--- src/rtl/uart_tx_ctrl_if.sv ---
// Handshake bundle between the UART transmit sequencer and its show-ahead TX FIFO,
// plus the serial line and status strobes produced by the sequencer.
interface uart_tx_ctrl_if;
    logic       fifo_empty;
    logic [9:0] fifo_rdata;
    logic       fifo_pop;
    logic       txd;
    logic       tx_busy;
    logic       tx_done;

    modport master (
        input  fifo_empty,
        input  fifo_rdata,
        output fifo_pop,
        output txd,
        output tx_busy,
        output tx_done
    );

    modport slave (
        output fifo_empty,
        output fifo_rdata,
        input  fifo_pop,
        input  txd,
        input  tx_busy,
        input  tx_done
    );
endinterface

--- src/rtl/uart_tx_ctrl.sv ---
// UART transmit sequencer: pops words from a show-ahead FIFO and frames them onto txd as
// start/data/parity/stop bits with an optional idle gap, honouring CTS at launch time.
module uart_tx_ctrl #(
    parameter int CTS_SYNC = 2
) (
    input  logic        clk,
    input  logic        rst_n,
    input  logic [11:0] r_clkdiv,
    input  logic [3:0]  r_oversampling,
    input  logic [3:0]  r_interval_bit,
    input  logic        r_stop_bit,
    input  logic        r_parity_en,
    input  logic [1:0]  r_parity,
    input  logic [1:0]  r_data_bit,
    input  logic        r_cts,
    input  logic        r_update,
    input  logic        r_tx_logic_clr,
    input  logic        cts_n,
    uart_tx_ctrl_if.master bus
);

    typedef enum logic [2:0] {
        ST_IDLE   = 3'd0,
        ST_START  = 3'd1,
        ST_DATA   = 3'd2,
        ST_PARITY = 3'd3,
        ST_STOP   = 3'd4,
        ST_GAP    = 3'd5
    } state_t;

    state_t              state_r;
    state_t              state_s;
    logic [CTS_SYNC-1:0] cts_sync_r;
    logic [11:0]         clkdiv_r;
    logic [3:0]          os_r;
    logic [3:0]          interval_r;
    logic                stop_r;
    logic                par_en_r;
    logic [1:0]          par_r;
    logic [1:0]          data_bit_r;
    logic [11:0]         div_cnt_r;
    logic [3:0]          os_cnt_r;
    logic [3:0]          bit_cnt_r;
    logic [3:0]          bit_cnt_s;
    logic [9:0]          data_r;
    logic                txd_r;
    logic                txd_s;
    logic                launch_s;
    logic                bit_end_s;
    logic                last_data_s;
    logic                last_stop_s;
    logic                last_gap_s;
    logic                cts_ok_s;

    // Parity over the active data bits only; mark/space ignore the data entirely.
    function automatic logic parity_calc(input logic [9:0] data,
                                         input logic [1:0] data_bit,
                                         input logic [1:0] par);
        logic [9:0] mask;
        logic       x;
        case (data_bit)
            2'd0:    mask = 10'h07F;
            2'd1:    mask = 10'h0FF;
            2'd2:    mask = 10'h1FF;
            default: mask = 10'h3FF;
        endcase
        x = ^(data & mask);
        case (par)
            2'd0:    parity_calc = x;
            2'd1:    parity_calc = ~x;
            2'd2:    parity_calc = 1'b1;
            default: parity_calc = 1'b0;
        endcase
    endfunction

    assign cts_ok_s    = ~r_cts | ~cts_sync_r[CTS_SYNC-1];
    assign launch_s    = (state_r == ST_IDLE) & ~bus.fifo_empty & ~r_tx_logic_clr & cts_ok_s;
    assign bit_end_s   = (div_cnt_r == clkdiv_r) & (os_cnt_r == os_r);
    assign last_data_s = (bit_cnt_r == ({2'b00, data_bit_r} + 4'd6));
    assign last_stop_s = (bit_cnt_r == {3'b000, stop_r});
    assign last_gap_s  = (bit_cnt_r == (interval_r - 4'd1));

    assign bus.fifo_pop = launch_s;
    assign bus.txd      = txd_r;
    assign bus.tx_busy  = (state_r != ST_IDLE);
    assign bus.tx_done  = (state_r == ST_STOP) & bit_end_s & last_stop_s & ~r_tx_logic_clr;

    // CTS pin synchroniser; resets to the deasserted (high) level.
    always_ff @(posedge clk or negedge rst_n) begin
        if (!rst_n) begin
            cts_sync_r <= {CTS_SYNC{1'b1}};
        end else begin
            cts_sync_r <= {cts_sync_r[CTS_SYNC-2:0], cts_n};
        end
    end

    // Shadow frame configuration, only refreshed while the sequencer is idle.
    always_ff @(posedge clk or negedge rst_n) begin
        if (!rst_n) begin
            clkdiv_r   <= 12'h016;
            os_r       <= 4'hF;
            interval_r <= 4'd0;
            stop_r     <= 1'b0;
            par_en_r   <= 1'b0;
            par_r      <= 2'd0;
            data_bit_r <= 2'd1;
        end else if ((state_r == ST_IDLE) && r_update) begin
            clkdiv_r   <= r_clkdiv;
            os_r       <= r_oversampling;
            interval_r <= r_interval_bit;
            stop_r     <= r_stop_bit;
            par_en_r   <= r_parity_en;
            par_r      <= r_parity;
            data_bit_r <= r_data_bit;
        end else begin
            clkdiv_r   <= clkdiv_r;
            os_r       <= os_r;
            interval_r <= interval_r;
            stop_r     <= stop_r;
            par_en_r   <= par_en_r;
            par_r      <= par_r;
            data_bit_r <= data_bit_r;
        end
    end

    // Baud counters: held at zero in IDLE so each frame's first bit is a full bit time.
    always_ff @(posedge clk or negedge rst_n) begin
        if (!rst_n) begin
            div_cnt_r <= 12'd0;
            os_cnt_r  <= 4'd0;
        end else if (r_tx_logic_clr || (state_r == ST_IDLE) || bit_end_s) begin
            div_cnt_r <= 12'd0;
            os_cnt_r  <= 4'd0;
        end else if (div_cnt_r == clkdiv_r) begin
            div_cnt_r <= 12'd0;
            os_cnt_r  <= os_cnt_r + 4'd1;
        end else begin
            div_cnt_r <= div_cnt_r + 12'd1;
            os_cnt_r  <= os_cnt_r;
        end
    end

    // Word being transmitted, captured from the FIFO head on the pop cycle.
    always_ff @(posedge clk or negedge rst_n) begin
        if (!rst_n) begin
            data_r <= 10'd0;
        end else if (launch_s) begin
            data_r <= bus.fifo_rdata;
        end else begin
            data_r <= data_r;
        end
    end

    // FSM state, bit counter and registered serial output.
    always_ff @(posedge clk or negedge rst_n) begin
        if (!rst_n) begin
            state_r   <= ST_IDLE;
            bit_cnt_r <= 4'd0;
            txd_r     <= 1'b1;
        end else begin
            state_r   <= state_s;
            bit_cnt_r <= bit_cnt_s;
            txd_r     <= txd_s;
        end
    end

    // Next-state logic; txd_s is the level of the bit that starts in the next cycle.
    always_comb begin
        state_s   = state_r;
        bit_cnt_s = bit_cnt_r;
        txd_s     = txd_r;
        if (r_tx_logic_clr) begin
            state_s   = ST_IDLE;
            bit_cnt_s = 4'd0;
            txd_s     = 1'b1;
        end else begin
            case (state_r)
                ST_IDLE: begin
                    bit_cnt_s = 4'd0;
                    if (launch_s) begin
                        state_s = ST_START;
                        txd_s   = 1'b0;
                    end else begin
                        state_s = ST_IDLE;
                        txd_s   = 1'b1;
                    end
                end
                ST_START: begin
                    if (bit_end_s) begin
                        state_s   = ST_DATA;
                        bit_cnt_s = 4'd0;
                        txd_s     = data_r[0];
                    end else begin
                        state_s   = ST_START;
                    end
                end
                ST_DATA: begin
                    if (bit_end_s && last_data_s) begin
                        bit_cnt_s = 4'd0;
                        if (par_en_r) begin
                            state_s = ST_PARITY;
                            txd_s   = parity_calc(data_r, data_bit_r, par_r);
                        end else begin
                            state_s = ST_STOP;
                            txd_s   = 1'b1;
                        end
                    end else if (bit_end_s) begin
                        bit_cnt_s = bit_cnt_r + 4'd1;
                        txd_s     = data_r[bit_cnt_r + 4'd1];
                    end else begin
                        state_s   = ST_DATA;
                    end
                end
                ST_PARITY: begin
                    if (bit_end_s) begin
                        state_s   = ST_STOP;
                        bit_cnt_s = 4'd0;
                        txd_s     = 1'b1;
                    end else begin
                        state_s   = ST_PARITY;
                    end
                end
                ST_STOP: begin
                    txd_s = 1'b1;
                    if (bit_end_s && last_stop_s) begin
                        bit_cnt_s = 4'd0;
                        if (interval_r != 4'd0) begin
                            state_s = ST_GAP;
                        end else begin
                            state_s = ST_IDLE;
                        end
                    end else if (bit_end_s) begin
                        bit_cnt_s = bit_cnt_r + 4'd1;
                    end else begin
                        state_s   = ST_STOP;
                    end
                end
                ST_GAP: begin
                    txd_s = 1'b1;
                    if (bit_end_s && last_gap_s) begin
                        state_s   = ST_IDLE;
                        bit_cnt_s = 4'd0;
                    end else if (bit_end_s) begin
                        bit_cnt_s = bit_cnt_r + 4'd1;
                    end else begin
                        state_s   = ST_GAP;
                    end
                end
                default: begin
                    state_s   = ST_IDLE;
                    bit_cnt_s = 4'd0;
                    txd_s     = 1'b1;
                end
            endcase
        end
    end

endmodule

--- src/flat_wrapper.sv ---
// flat-port wrapper written by rule: the top's interface ports become plain ports
module uart_tx_ctrl_flat 
#(
    parameter int CTS_SYNC = 2
)
  (clk, rst_n, r_clkdiv, r_oversampling, r_interval_bit, r_stop_bit, r_parity_en, r_parity, r_data_bit, r_cts, r_update, r_tx_logic_clr, cts_n, bus_fifo_empty, bus_fifo_rdata, bus_fifo_pop, bus_txd, bus_tx_busy, bus_tx_done);
  uart_tx_ctrl_if bus_i ();
  input  logic clk;
  input  logic rst_n;
  input  logic [11:0] r_clkdiv;
  input  logic [3:0] r_oversampling;
  input  logic [3:0] r_interval_bit;
  input  logic r_stop_bit;
  input  logic r_parity_en;
  input  logic [1:0] r_parity;
  input  logic [1:0] r_data_bit;
  input  logic r_cts;
  input  logic r_update;
  input  logic r_tx_logic_clr;
  input  logic cts_n;
  input wire logic [$bits(bus_i.fifo_empty)-1:0] bus_fifo_empty;
  input wire logic [$bits(bus_i.fifo_rdata)-1:0] bus_fifo_rdata;
  output wire logic [$bits(bus_i.fifo_pop)-1:0] bus_fifo_pop;
  output wire logic [$bits(bus_i.txd)-1:0] bus_txd;
  output wire logic [$bits(bus_i.tx_busy)-1:0] bus_tx_busy;
  output wire logic [$bits(bus_i.tx_done)-1:0] bus_tx_done;
  assign bus_i.fifo_empty = bus_fifo_empty;
  assign bus_i.fifo_rdata = bus_fifo_rdata;
  assign bus_fifo_pop = bus_i.fifo_pop;
  assign bus_txd = bus_i.txd;
  assign bus_tx_busy = bus_i.tx_busy;
  assign bus_tx_done = bus_i.tx_done;
  uart_tx_ctrl #(.CTS_SYNC(CTS_SYNC)) u_core (.clk(clk), .rst_n(rst_n), .r_clkdiv(r_clkdiv), .r_oversampling(r_oversampling), .r_interval_bit(r_interval_bit), .r_stop_bit(r_stop_bit), .r_parity_en(r_parity_en), .r_parity(r_parity), .r_data_bit(r_data_bit), .r_cts(r_cts), .r_update(r_update), .r_tx_logic_clr(r_tx_logic_clr), .cts_n(cts_n), .bus(bus_i));
endmodule
--- config.mk ---
export PLATFORM = ihp-sg13g2
export DESIGN_NAME = uart_tx_ctrl_flat
export DESIGN_NICKNAME = d
export VERILOG_FILES = /design/src/rtl/uart_tx_ctrl_if.sv /design/src/rtl/uart_tx_ctrl.sv /design/src/flat_wrapper.sv
export SDC_FILE = /design/constraint.sdc
export NUM_CORES = 1
export LEC_CHECK = 0
export BUFFER_PORTS_ARGS = -buffer_cell sg13g2_buf_1
export CAP_MARGIN = 5
export CORE_ASPECT_RATIO = 1.25
export CORE_MARGIN = 20
export CORE_UTILIZATION = 45
export CTS_CLUSTER_DIAMETER = 80
export DETAILED_ROUTE_END_ITERATION = 6
export PLACE_DENSITY = 0.68
export REMOVE_ABC_BUFFERS = 1
export SYNTH_ARGS = -nofsm -noshare
export SYNTH_HDL_FRONTEND = slang
export SYNTH_SLANG_ARGS = --single-unit
--- constraint.sdc ---
create_clock -name clk -period 1.3 [get_ports clk]
set_input_delay 0.26 -clock clk [delete_from_list [all_inputs] [get_ports clk]]
set_output_delay 0.26 -clock clk [all_outputs]
set_load 0.005 [all_outputs]
--- ihp-sg13g2_excerpts/config.mk ---
# Excerpt of ihp-sg13g2/config.mk
# A value set with ?= is a default, which the design's own settings replace.
export DONT_USE_CELLS += \
sg13g2_lgcp_1 \
sg13g2_sighold \
sg13g2_slgcp_1 \
sg13g2_dfrbp_2
export MIN_ROUTING_LAYER    ?= Metal2
export MAX_ROUTING_LAYER    ?= Metal5
--- ihp-sg13g2_excerpts/tech.lef ---
# Excerpt of ihp-sg13g2/lef/sg13g2_tech.lef
LAYER Metal2
  TYPE ROUTING ;
  DIRECTION VERTICAL ;
  PITCH 0.48 ;
  WIDTH 0.20 ;
END Metal2
LAYER Metal3
  TYPE ROUTING ;
  DIRECTION HORIZONTAL ;
  PITCH 0.42 ;
  WIDTH 0.20 ;
END Metal3
LAYER Metal4
  TYPE ROUTING ;
  DIRECTION VERTICAL ;
  PITCH 0.48 ;
  WIDTH 0.20 ;
END Metal4
LAYER Metal5
  TYPE ROUTING ;
  DIRECTION HORIZONTAL ;
  PITCH 0.42 ;
  WIDTH 0.20 ;
END Metal5
# Excerpt of ihp-sg13g2/lef/sg13g2_stdcell.lef
SITE CoreSite
  CLASS CORE ;
  SIZE 0.48 BY 3.78 ;
END CoreSite
--- ihp-sg13g2_excerpts/setRC.tcl ---
# Excerpt of ihp-sg13g2/setRC.tcl
# Resistance in kohm and capacitance in pF, per um of wire. Final timing uses extracted values instead.
set_layer_rc -layer Metal2 -resistance 2.53519E-03 -capacitance 1.69121E-04
set_layer_rc -layer Metal3 -resistance 1.54329E-03 -capacitance 1.82832E-04
set_layer_rc -layer Metal4 -resistance 6.31424E-04 -capacitance 1.66454E-04
set_layer_rc -layer Metal5 -resistance 6.84051E-04 -capacitance 8.57431E-05
set_wire_rc -signal -resistance 2.07259E-03 -capacitance 1.73072E-04
set_wire_rc -clock -resistance 2.48603E-03 -capacitance 1.44812E-04
--- ihp-sg13g2_excerpts/cells.lib ---
/* An excerpt, not the whole library; the values are those that the flow read. Cells: for some kinds
   of gate, the type with the most total area after synthesis. It also covers part of the worst
   setup path after synthesis. Some of that path's arcs have their delay table, in full. Where
   several tables fit an arc's edges, the slowest sets its delay; tables that set no delay on this
   path are left out. Other cells, attributes and tables are omitted. */
/* ihp-sg13g2/lib/sg13g2_stdcell_typ_1p20V_25C.lib */
library (sg13g2_stdcell_typ_1p20V_25C) {
  delay_model : table_lookup;
  capacitive_load_unit (1,pf);
  leakage_power_unit : "1pW";
  time_unit : "1ns";
  voltage_unit : "1V";
  nom_temperature : 25;
  nom_voltage : 1.2;
  operating_conditions (sg13g2_stdcell_typ_1p20V_25C) {
    process : 1;
    temperature : 25;
    voltage : 1.2;
  }
  lu_table_template (TIMING_DELAY_7x7ds1) {
    variable_1 : input_net_transition;
    variable_2 : total_output_net_capacitance;
  }
  cell (sg13g2_dfrbpq_1) {
    area : 48.9888;
    cell_leakage_power : 510.516;
    pin (Q) {
      direction : "output";
      function : "IQ";
    }
    pin (CLK) {
      direction : "input";
      capacitance : 0.00276968;
    }
    pin (D) {
      direction : "input";
      capacitance : 0.00141962;
    }
    pin (RESET_B) {
      direction : "input";
      capacitance : 0.00508666;
    }
    ff (IQ,IQN) {
      clear : "RESET_B'";
      clocked_on : "CLK";
      next_state : "D";
    }
  }
  cell (sg13g2_mux2_1) {
    area : 18.144;
    cell_leakage_power : 246.339;
    pin (X) {
      direction : "output";
      function : "(!S*A0)+(S*A1)";
    }
    pin (A0) {
      direction : "input";
      capacitance : 0.00278055;
    }
    pin (A1) {
      direction : "input";
      capacitance : 0.00288461;
    }
    pin (S) {
      direction : "input";
      capacitance : 0.00505031;
    }
  }
  cell (sg13g2_or4_1) {
    area : 14.5152;
    pin (X) {
      direction : "output";
      function : "(A+B+C+D)";
      timing () {
        related_pin : "B";
        timing_sense : positive_unate;
        timing_type : combinational;
        cell_fall (TIMING_DELAY_7x7ds1) {
          index_1 ("0.0186, 0.0966, 0.174, 0.3294, 0.6408, 1.263, 2.5074");
          index_2 ("0.001, 0.0234, 0.039, 0.0648, 0.108, 0.18, 0.3");
          values ( \
            "0.181325, 0.268258, 0.309495, 0.371542, 0.469797, 0.630878, 0.897487", \
            "0.207851, 0.294941, 0.336359, 0.39829, 0.496781, 0.65741, 0.924235", \
            "0.227657, 0.315357, 0.35701, 0.419156, 0.517663, 0.678368, 0.945088", \
            "0.258387, 0.349032, 0.391333, 0.45422, 0.553224, 0.714335, 0.981001", \
            "0.302247, 0.398725, 0.442148, 0.507058, 0.606433, 0.768389, 1.03559", \
            "0.357029, 0.466293, 0.512459, 0.57855, 0.680087, 0.842298, 1.10993", \
            "0.432133, 0.563084, 0.615348, 0.686853, 0.790873, 0.955316, 1.22272" \
          );
        }
      }
    }
    pin (A) {
      direction : "input";
      capacitance : 0.00258785;
    }
    pin (B) {
      direction : "input";
      capacitance : 0.00249715;
    }
    pin (C) {
      direction : "input";
      capacitance : 0.00246439;
    }
    pin (D) {
      direction : "input";
      capacitance : 0.00238229;
    }
  }
  cell (sg13g2_xor2_1) {
    area : 14.5152;
    cell_leakage_power : 184.817;
    pin (X) {
      direction : "output";
      function : "(A^B)";
      timing () {
        related_pin : "A";
        timing_sense : positive_unate;
        timing_type : combinational;
        when : "!B";
        cell_fall (TIMING_DELAY_7x7ds1) {
          index_1 ("0.0186, 0.0966, 0.174, 0.3294, 0.6408, 1.263, 2.5074");
          index_2 ("0.001, 0.0234, 0.039, 0.0648, 0.108, 0.18, 0.3");
          values ( \
            "0.0876569, 0.14919, 0.184604, 0.242274, 0.338195, 0.498148, 0.764441", \
            "0.116582, 0.179129, 0.214719, 0.272396, 0.368409, 0.528318, 0.794548", \
            "0.136023, 0.200303, 0.236138, 0.293985, 0.390034, 0.549977, 0.81617", \
            "0.163493, 0.231387, 0.267732, 0.325972, 0.422253, 0.582286, 0.848592", \
            "0.200369, 0.275194, 0.312101, 0.370525, 0.467085, 0.627113, 0.893646", \
            "0.24492, 0.331652, 0.371307, 0.431074, 0.527331, 0.686868, 0.953072", \
            "0.297372, 0.403567, 0.447461, 0.510673, 0.610219, 0.771022, 1.03849" \
          );
        }
      }
    }
    pin (A) {
      direction : "input";
      capacitance : 0.00574527;
    }
    pin (B) {
      direction : "input";
      capacitance : 0.00513561;
    }
  }
}
# The excerpt's cells in the synthesized netlist
# synth_cell_usage
cell_type,n,total_area_um2
dfrbpq_1,62,3037.3
mux2_1,30,544.3
xor2_1,23,333.8
or4_1,5,72.6
other types (25),223,2139.1
total,343,6127.1

# Cell delays on the worst setup path before layout
# OpenSTA, ideal clock, no wires.
# synth_path_start
path_type,reg-to-reg
launch_clk_at_ns,0.0000
# synth_path_arcs
cell_type,pins,edge_in_out,input_transition_ns,load_cap_pF,arc_delay_ns
dfrbpq_1,CLK -> Q,rise -> fall,0.0000,0.0224,0.1977
xor2_1,A -> X,fall -> fall,0.0758,0.0055,0.1213
or4_1,B -> X,fall -> fall,0.0602,0.0084,0.2242
nor4_2,A -> Y,fall -> rise,0.0594,0.0291,0.2933
nor2b_2,B_N -> Y,rise -> rise,0.3053,0.0051,0.1855
and3_1,B -> X,rise -> rise,0.0480,0.0031,0.1177
a221oi_1,B2 -> Y,rise -> fall,0.0333,0.0014,0.0574
# synth_capture
arrival_ns,1.1972
required_time_ns,1.1664
slack_ns,-0.0308

==> run metrics <==
Highest Clock Rate 630 MHz; worst relative slew slack 89.3%; Tcrit/Tclk final 122%; total power draw 5.12 mW; yosys warns 1; peak supply drop 6.16 mV; post-route ant nets 0; largest net degree at the start of global routing 17; CP Launch Type flop; die area 24600 um2; number of synthesized register bits 62; first-pass GRT wire length 19.3 mm; mux contribution to synthesized area 9.51%; drt first pass iters 5; area of the multi-input gates 3000 um2; Crit path largest cell delay 0.23 ns; Filler Cell Count 701; reg2reg end u_core.state_r[0]; kind of critical path reg -> out; dominant cell type by area after synthesis dfrbpq_1; ant diodes 0; Max-Cap Viols 0; CP required 1.04 ns; most frequent cells in the layout 107 x buf_1, 53 x dfrbpq_1, 30 x mux2_1; Final #Nets 522; CTS tree done; DRT iter0 DRCs 145; critical path's slowest cell or4_1; CTS root buf buf_4; fin crit period 1.59 ns; worst-skew pair later-pin latency 0.33 ns; WL Metal4 408 um; top cells by area, synth dfrbpq_1 50%, mux2_1 8.9%, xor2_1 5.4%, xnor2_1 4.7%, nor2_1 3.7%; Placer Congestion 0.525; CTS buffer count 17; post-synthesis simple-gate area fraction 21.0%; total track usage 7.00%; layout cell share with drive strength beyond 1 13.8%; sequential fraction of the synthesis area 49.6%; commonest non-fill, non-tap cell in the layout buf_1; Metal3 wire len 4.77 mm; Worst Setup EP bus_tx_done; post-synthesis compound-gate area fraction 6.87%; largest family of logic cells by synthesized area simple AND/OR/NAND/NOR gates; DR WL/cell 24.7 um; Mapped Area 6130 um2; DRT Metal2 WL 6.63 mm; pins over their fanout limit 1; Setup WS post-layout -0.286 ns; Initial Util 47.2%; critical path peak fanout 2; Rows 33; Power Density 675 nW/um2; Setup violations, final 3; CTS Buffer Depth 2; worst reg-to-reg path cell count 8; via count 2852; GR Overflow Total 0; origin of the worst setup path u_core.div_cnt_r[0]; final cell count without fillers 479; Mapped Cells 343; LEAKAGE 380 nW; Post-route DRC 0; core area 13000 um2; post-DR vias/cell 5.95; tapcell count 0; Final Util 58.4%; type of the most critical hold path in -> reg; # H-tree levels 4; reg-to-reg slack, setup -0.02 ns; Num Clock Sinks 62; IO Pins 47; area delta synth->final 23.8%; clk_skew 0.00259 ns; Hold Vio Cnt, Final 0; Yosys cell types 29; DP Wirelength 9.38 mm; TNS Setup -0.363 ns; Die X-Extent 144 um; worst-path cell chain xor2_1, or4_1, or3_1, nand2b_2, nor3_2, buf_2; Reg-to-Reg Start u_core.div_cnt_r[5]; Inst Count DP 450; status finished with violations; max-slew violation count 0; initial antenna violation count 0; Worst Path Arrival 1.33 ns; CP endpoint kind primary output; Reg area 3050 um2; share of the synthesized area in the top cell type 49.6%; xor and xnor area share after synthesis 10.2%; violated checks fanout limit, setup timing; drt total wl 11.8 mm; via count of the first global-routing pass 3039; Clock transition at path regs 0.03 ns; RSZ-0062 raised after global routing yes; Worst Tran Pin Value 0.268 ns; hold buffer count at CTS 0; Port Buf Inserts 46; Die Y 170 um; post-synthesis area per instance 17.9 um2
## Yosys cell counts
master and instances:
a21o_1 3, a21oi_1 8, a221oi_1 6, a22oi_1 3, and2_1 11, and3_1 1, and4_1 4, buf_1 9
buf_2 4, dfrbpq_1 62, inv_1 14, mux2_1 30, mux4_1 1, nand2_1 23, nand2b_1 9, nand3_1 9
nand3b_1 5, nand4_1 7, nor2_1 31, nor2b_1 10, nor2b_2 1, nor3_1 13, nor4_1 6, nor4_2 1
o21ai_1 21, or3_1 3, or4_1 5, xnor2_1 20, xor2_1 23
## through the flow
stage                     hold slack [ns]  area, um2  setup WS (ns)
final                              0.0497       7590         -0.286
after global routing               0.0179       7590         -0.374
after CTS                          0.0391       7510         -0.318
after detailed placement            0.211       7000        -0.0163
after global placement              0.215       7000        0.00247
after floorplan                     0.184       6030         -0.235
## area by class of cell
cell class | instances | share of cell area (%)
clock buffers | 17 | 5.16
clock inverters | 2 | 0.143
inverters | 14 | 1.00
multi-input cells | 254 | 39.5
flip-flops and latches | 62 | 40.2
repair buffers | 130 | 13.9
## worst min path at each step
stage,to,cells after the start,slack (ns),startpoint
final,u_core.cts_sync_r[0],2,0.05,cts_n
after global routing,u_core.cts_sync_r[0],2,0.02,cts_n
after CTS,u_core.cts_sync_r[0],2,0.04,cts_n
after detailed placement,u_core.cts_sync_r[1],0,0.21,u_core.cts_sync_r[0]
after global placement,u_core.cts_sync_r[1],0,0.21,u_core.cts_sync_r[0]
after floorplan,u_core.cts_sync_r[1],0,0.18,u_core.cts_sync_r[0]
## logic make-up (layout without fill, tap and decap cells)
group           count (synthesis)  count (layout)
mux                            31              31
xor+xnor                       43              43
buf+inv                        27             163
compound gates                 41              41
simple gates                  139             139
flops                          62              62
## flip-flops by register name, indices dropped and copies added, names as in the netlist, 2 cells and up
name and cells:
u_core.os_r 4, u_core.cts_sync_r 2, u_core.par_r 2, u_core.state_r 3
u_core.clkdiv_r 12, u_core.div_cnt_r 12, u_core.bit_cnt_r 4, u_core.data_bit_r 2
u_core.os_cnt_r 4, u_core.interval_r 4, u_core.data_r 10
## where the power goes
part	internal (mW)	switching (mW)
clock	0.929	0.520
sequential	2.85	0.133
combinational	0.394	0.298
total	4.17	0.951
## timing repair
| item | CTS | global route |
|---|---|---|
| setup endpoints to repair | 9 | 23 |
| pin swaps | 5 | 22 |
| setup buffers | 9 | 5 |
| gates resized for setup | 9 | 21 |
## critical path, delay by kind of cell (launching register included)
kind	cells	cell delay (ns)
simple gates	4	0.61
flops	1	0.19
xor+xnor	1	0.12
buf+inv	1	0.10
## per-layer routing
layer	up-vias	track usage [%]	part of all wire, %
Metal3	65	10.1	40
Metal1	1516	-	-
Metal5	-	0	0.23
Metal4	3	0	3.4
Metal2	1268	19.2	56
No activity file was read; power rests on OpenSTA's default activity.
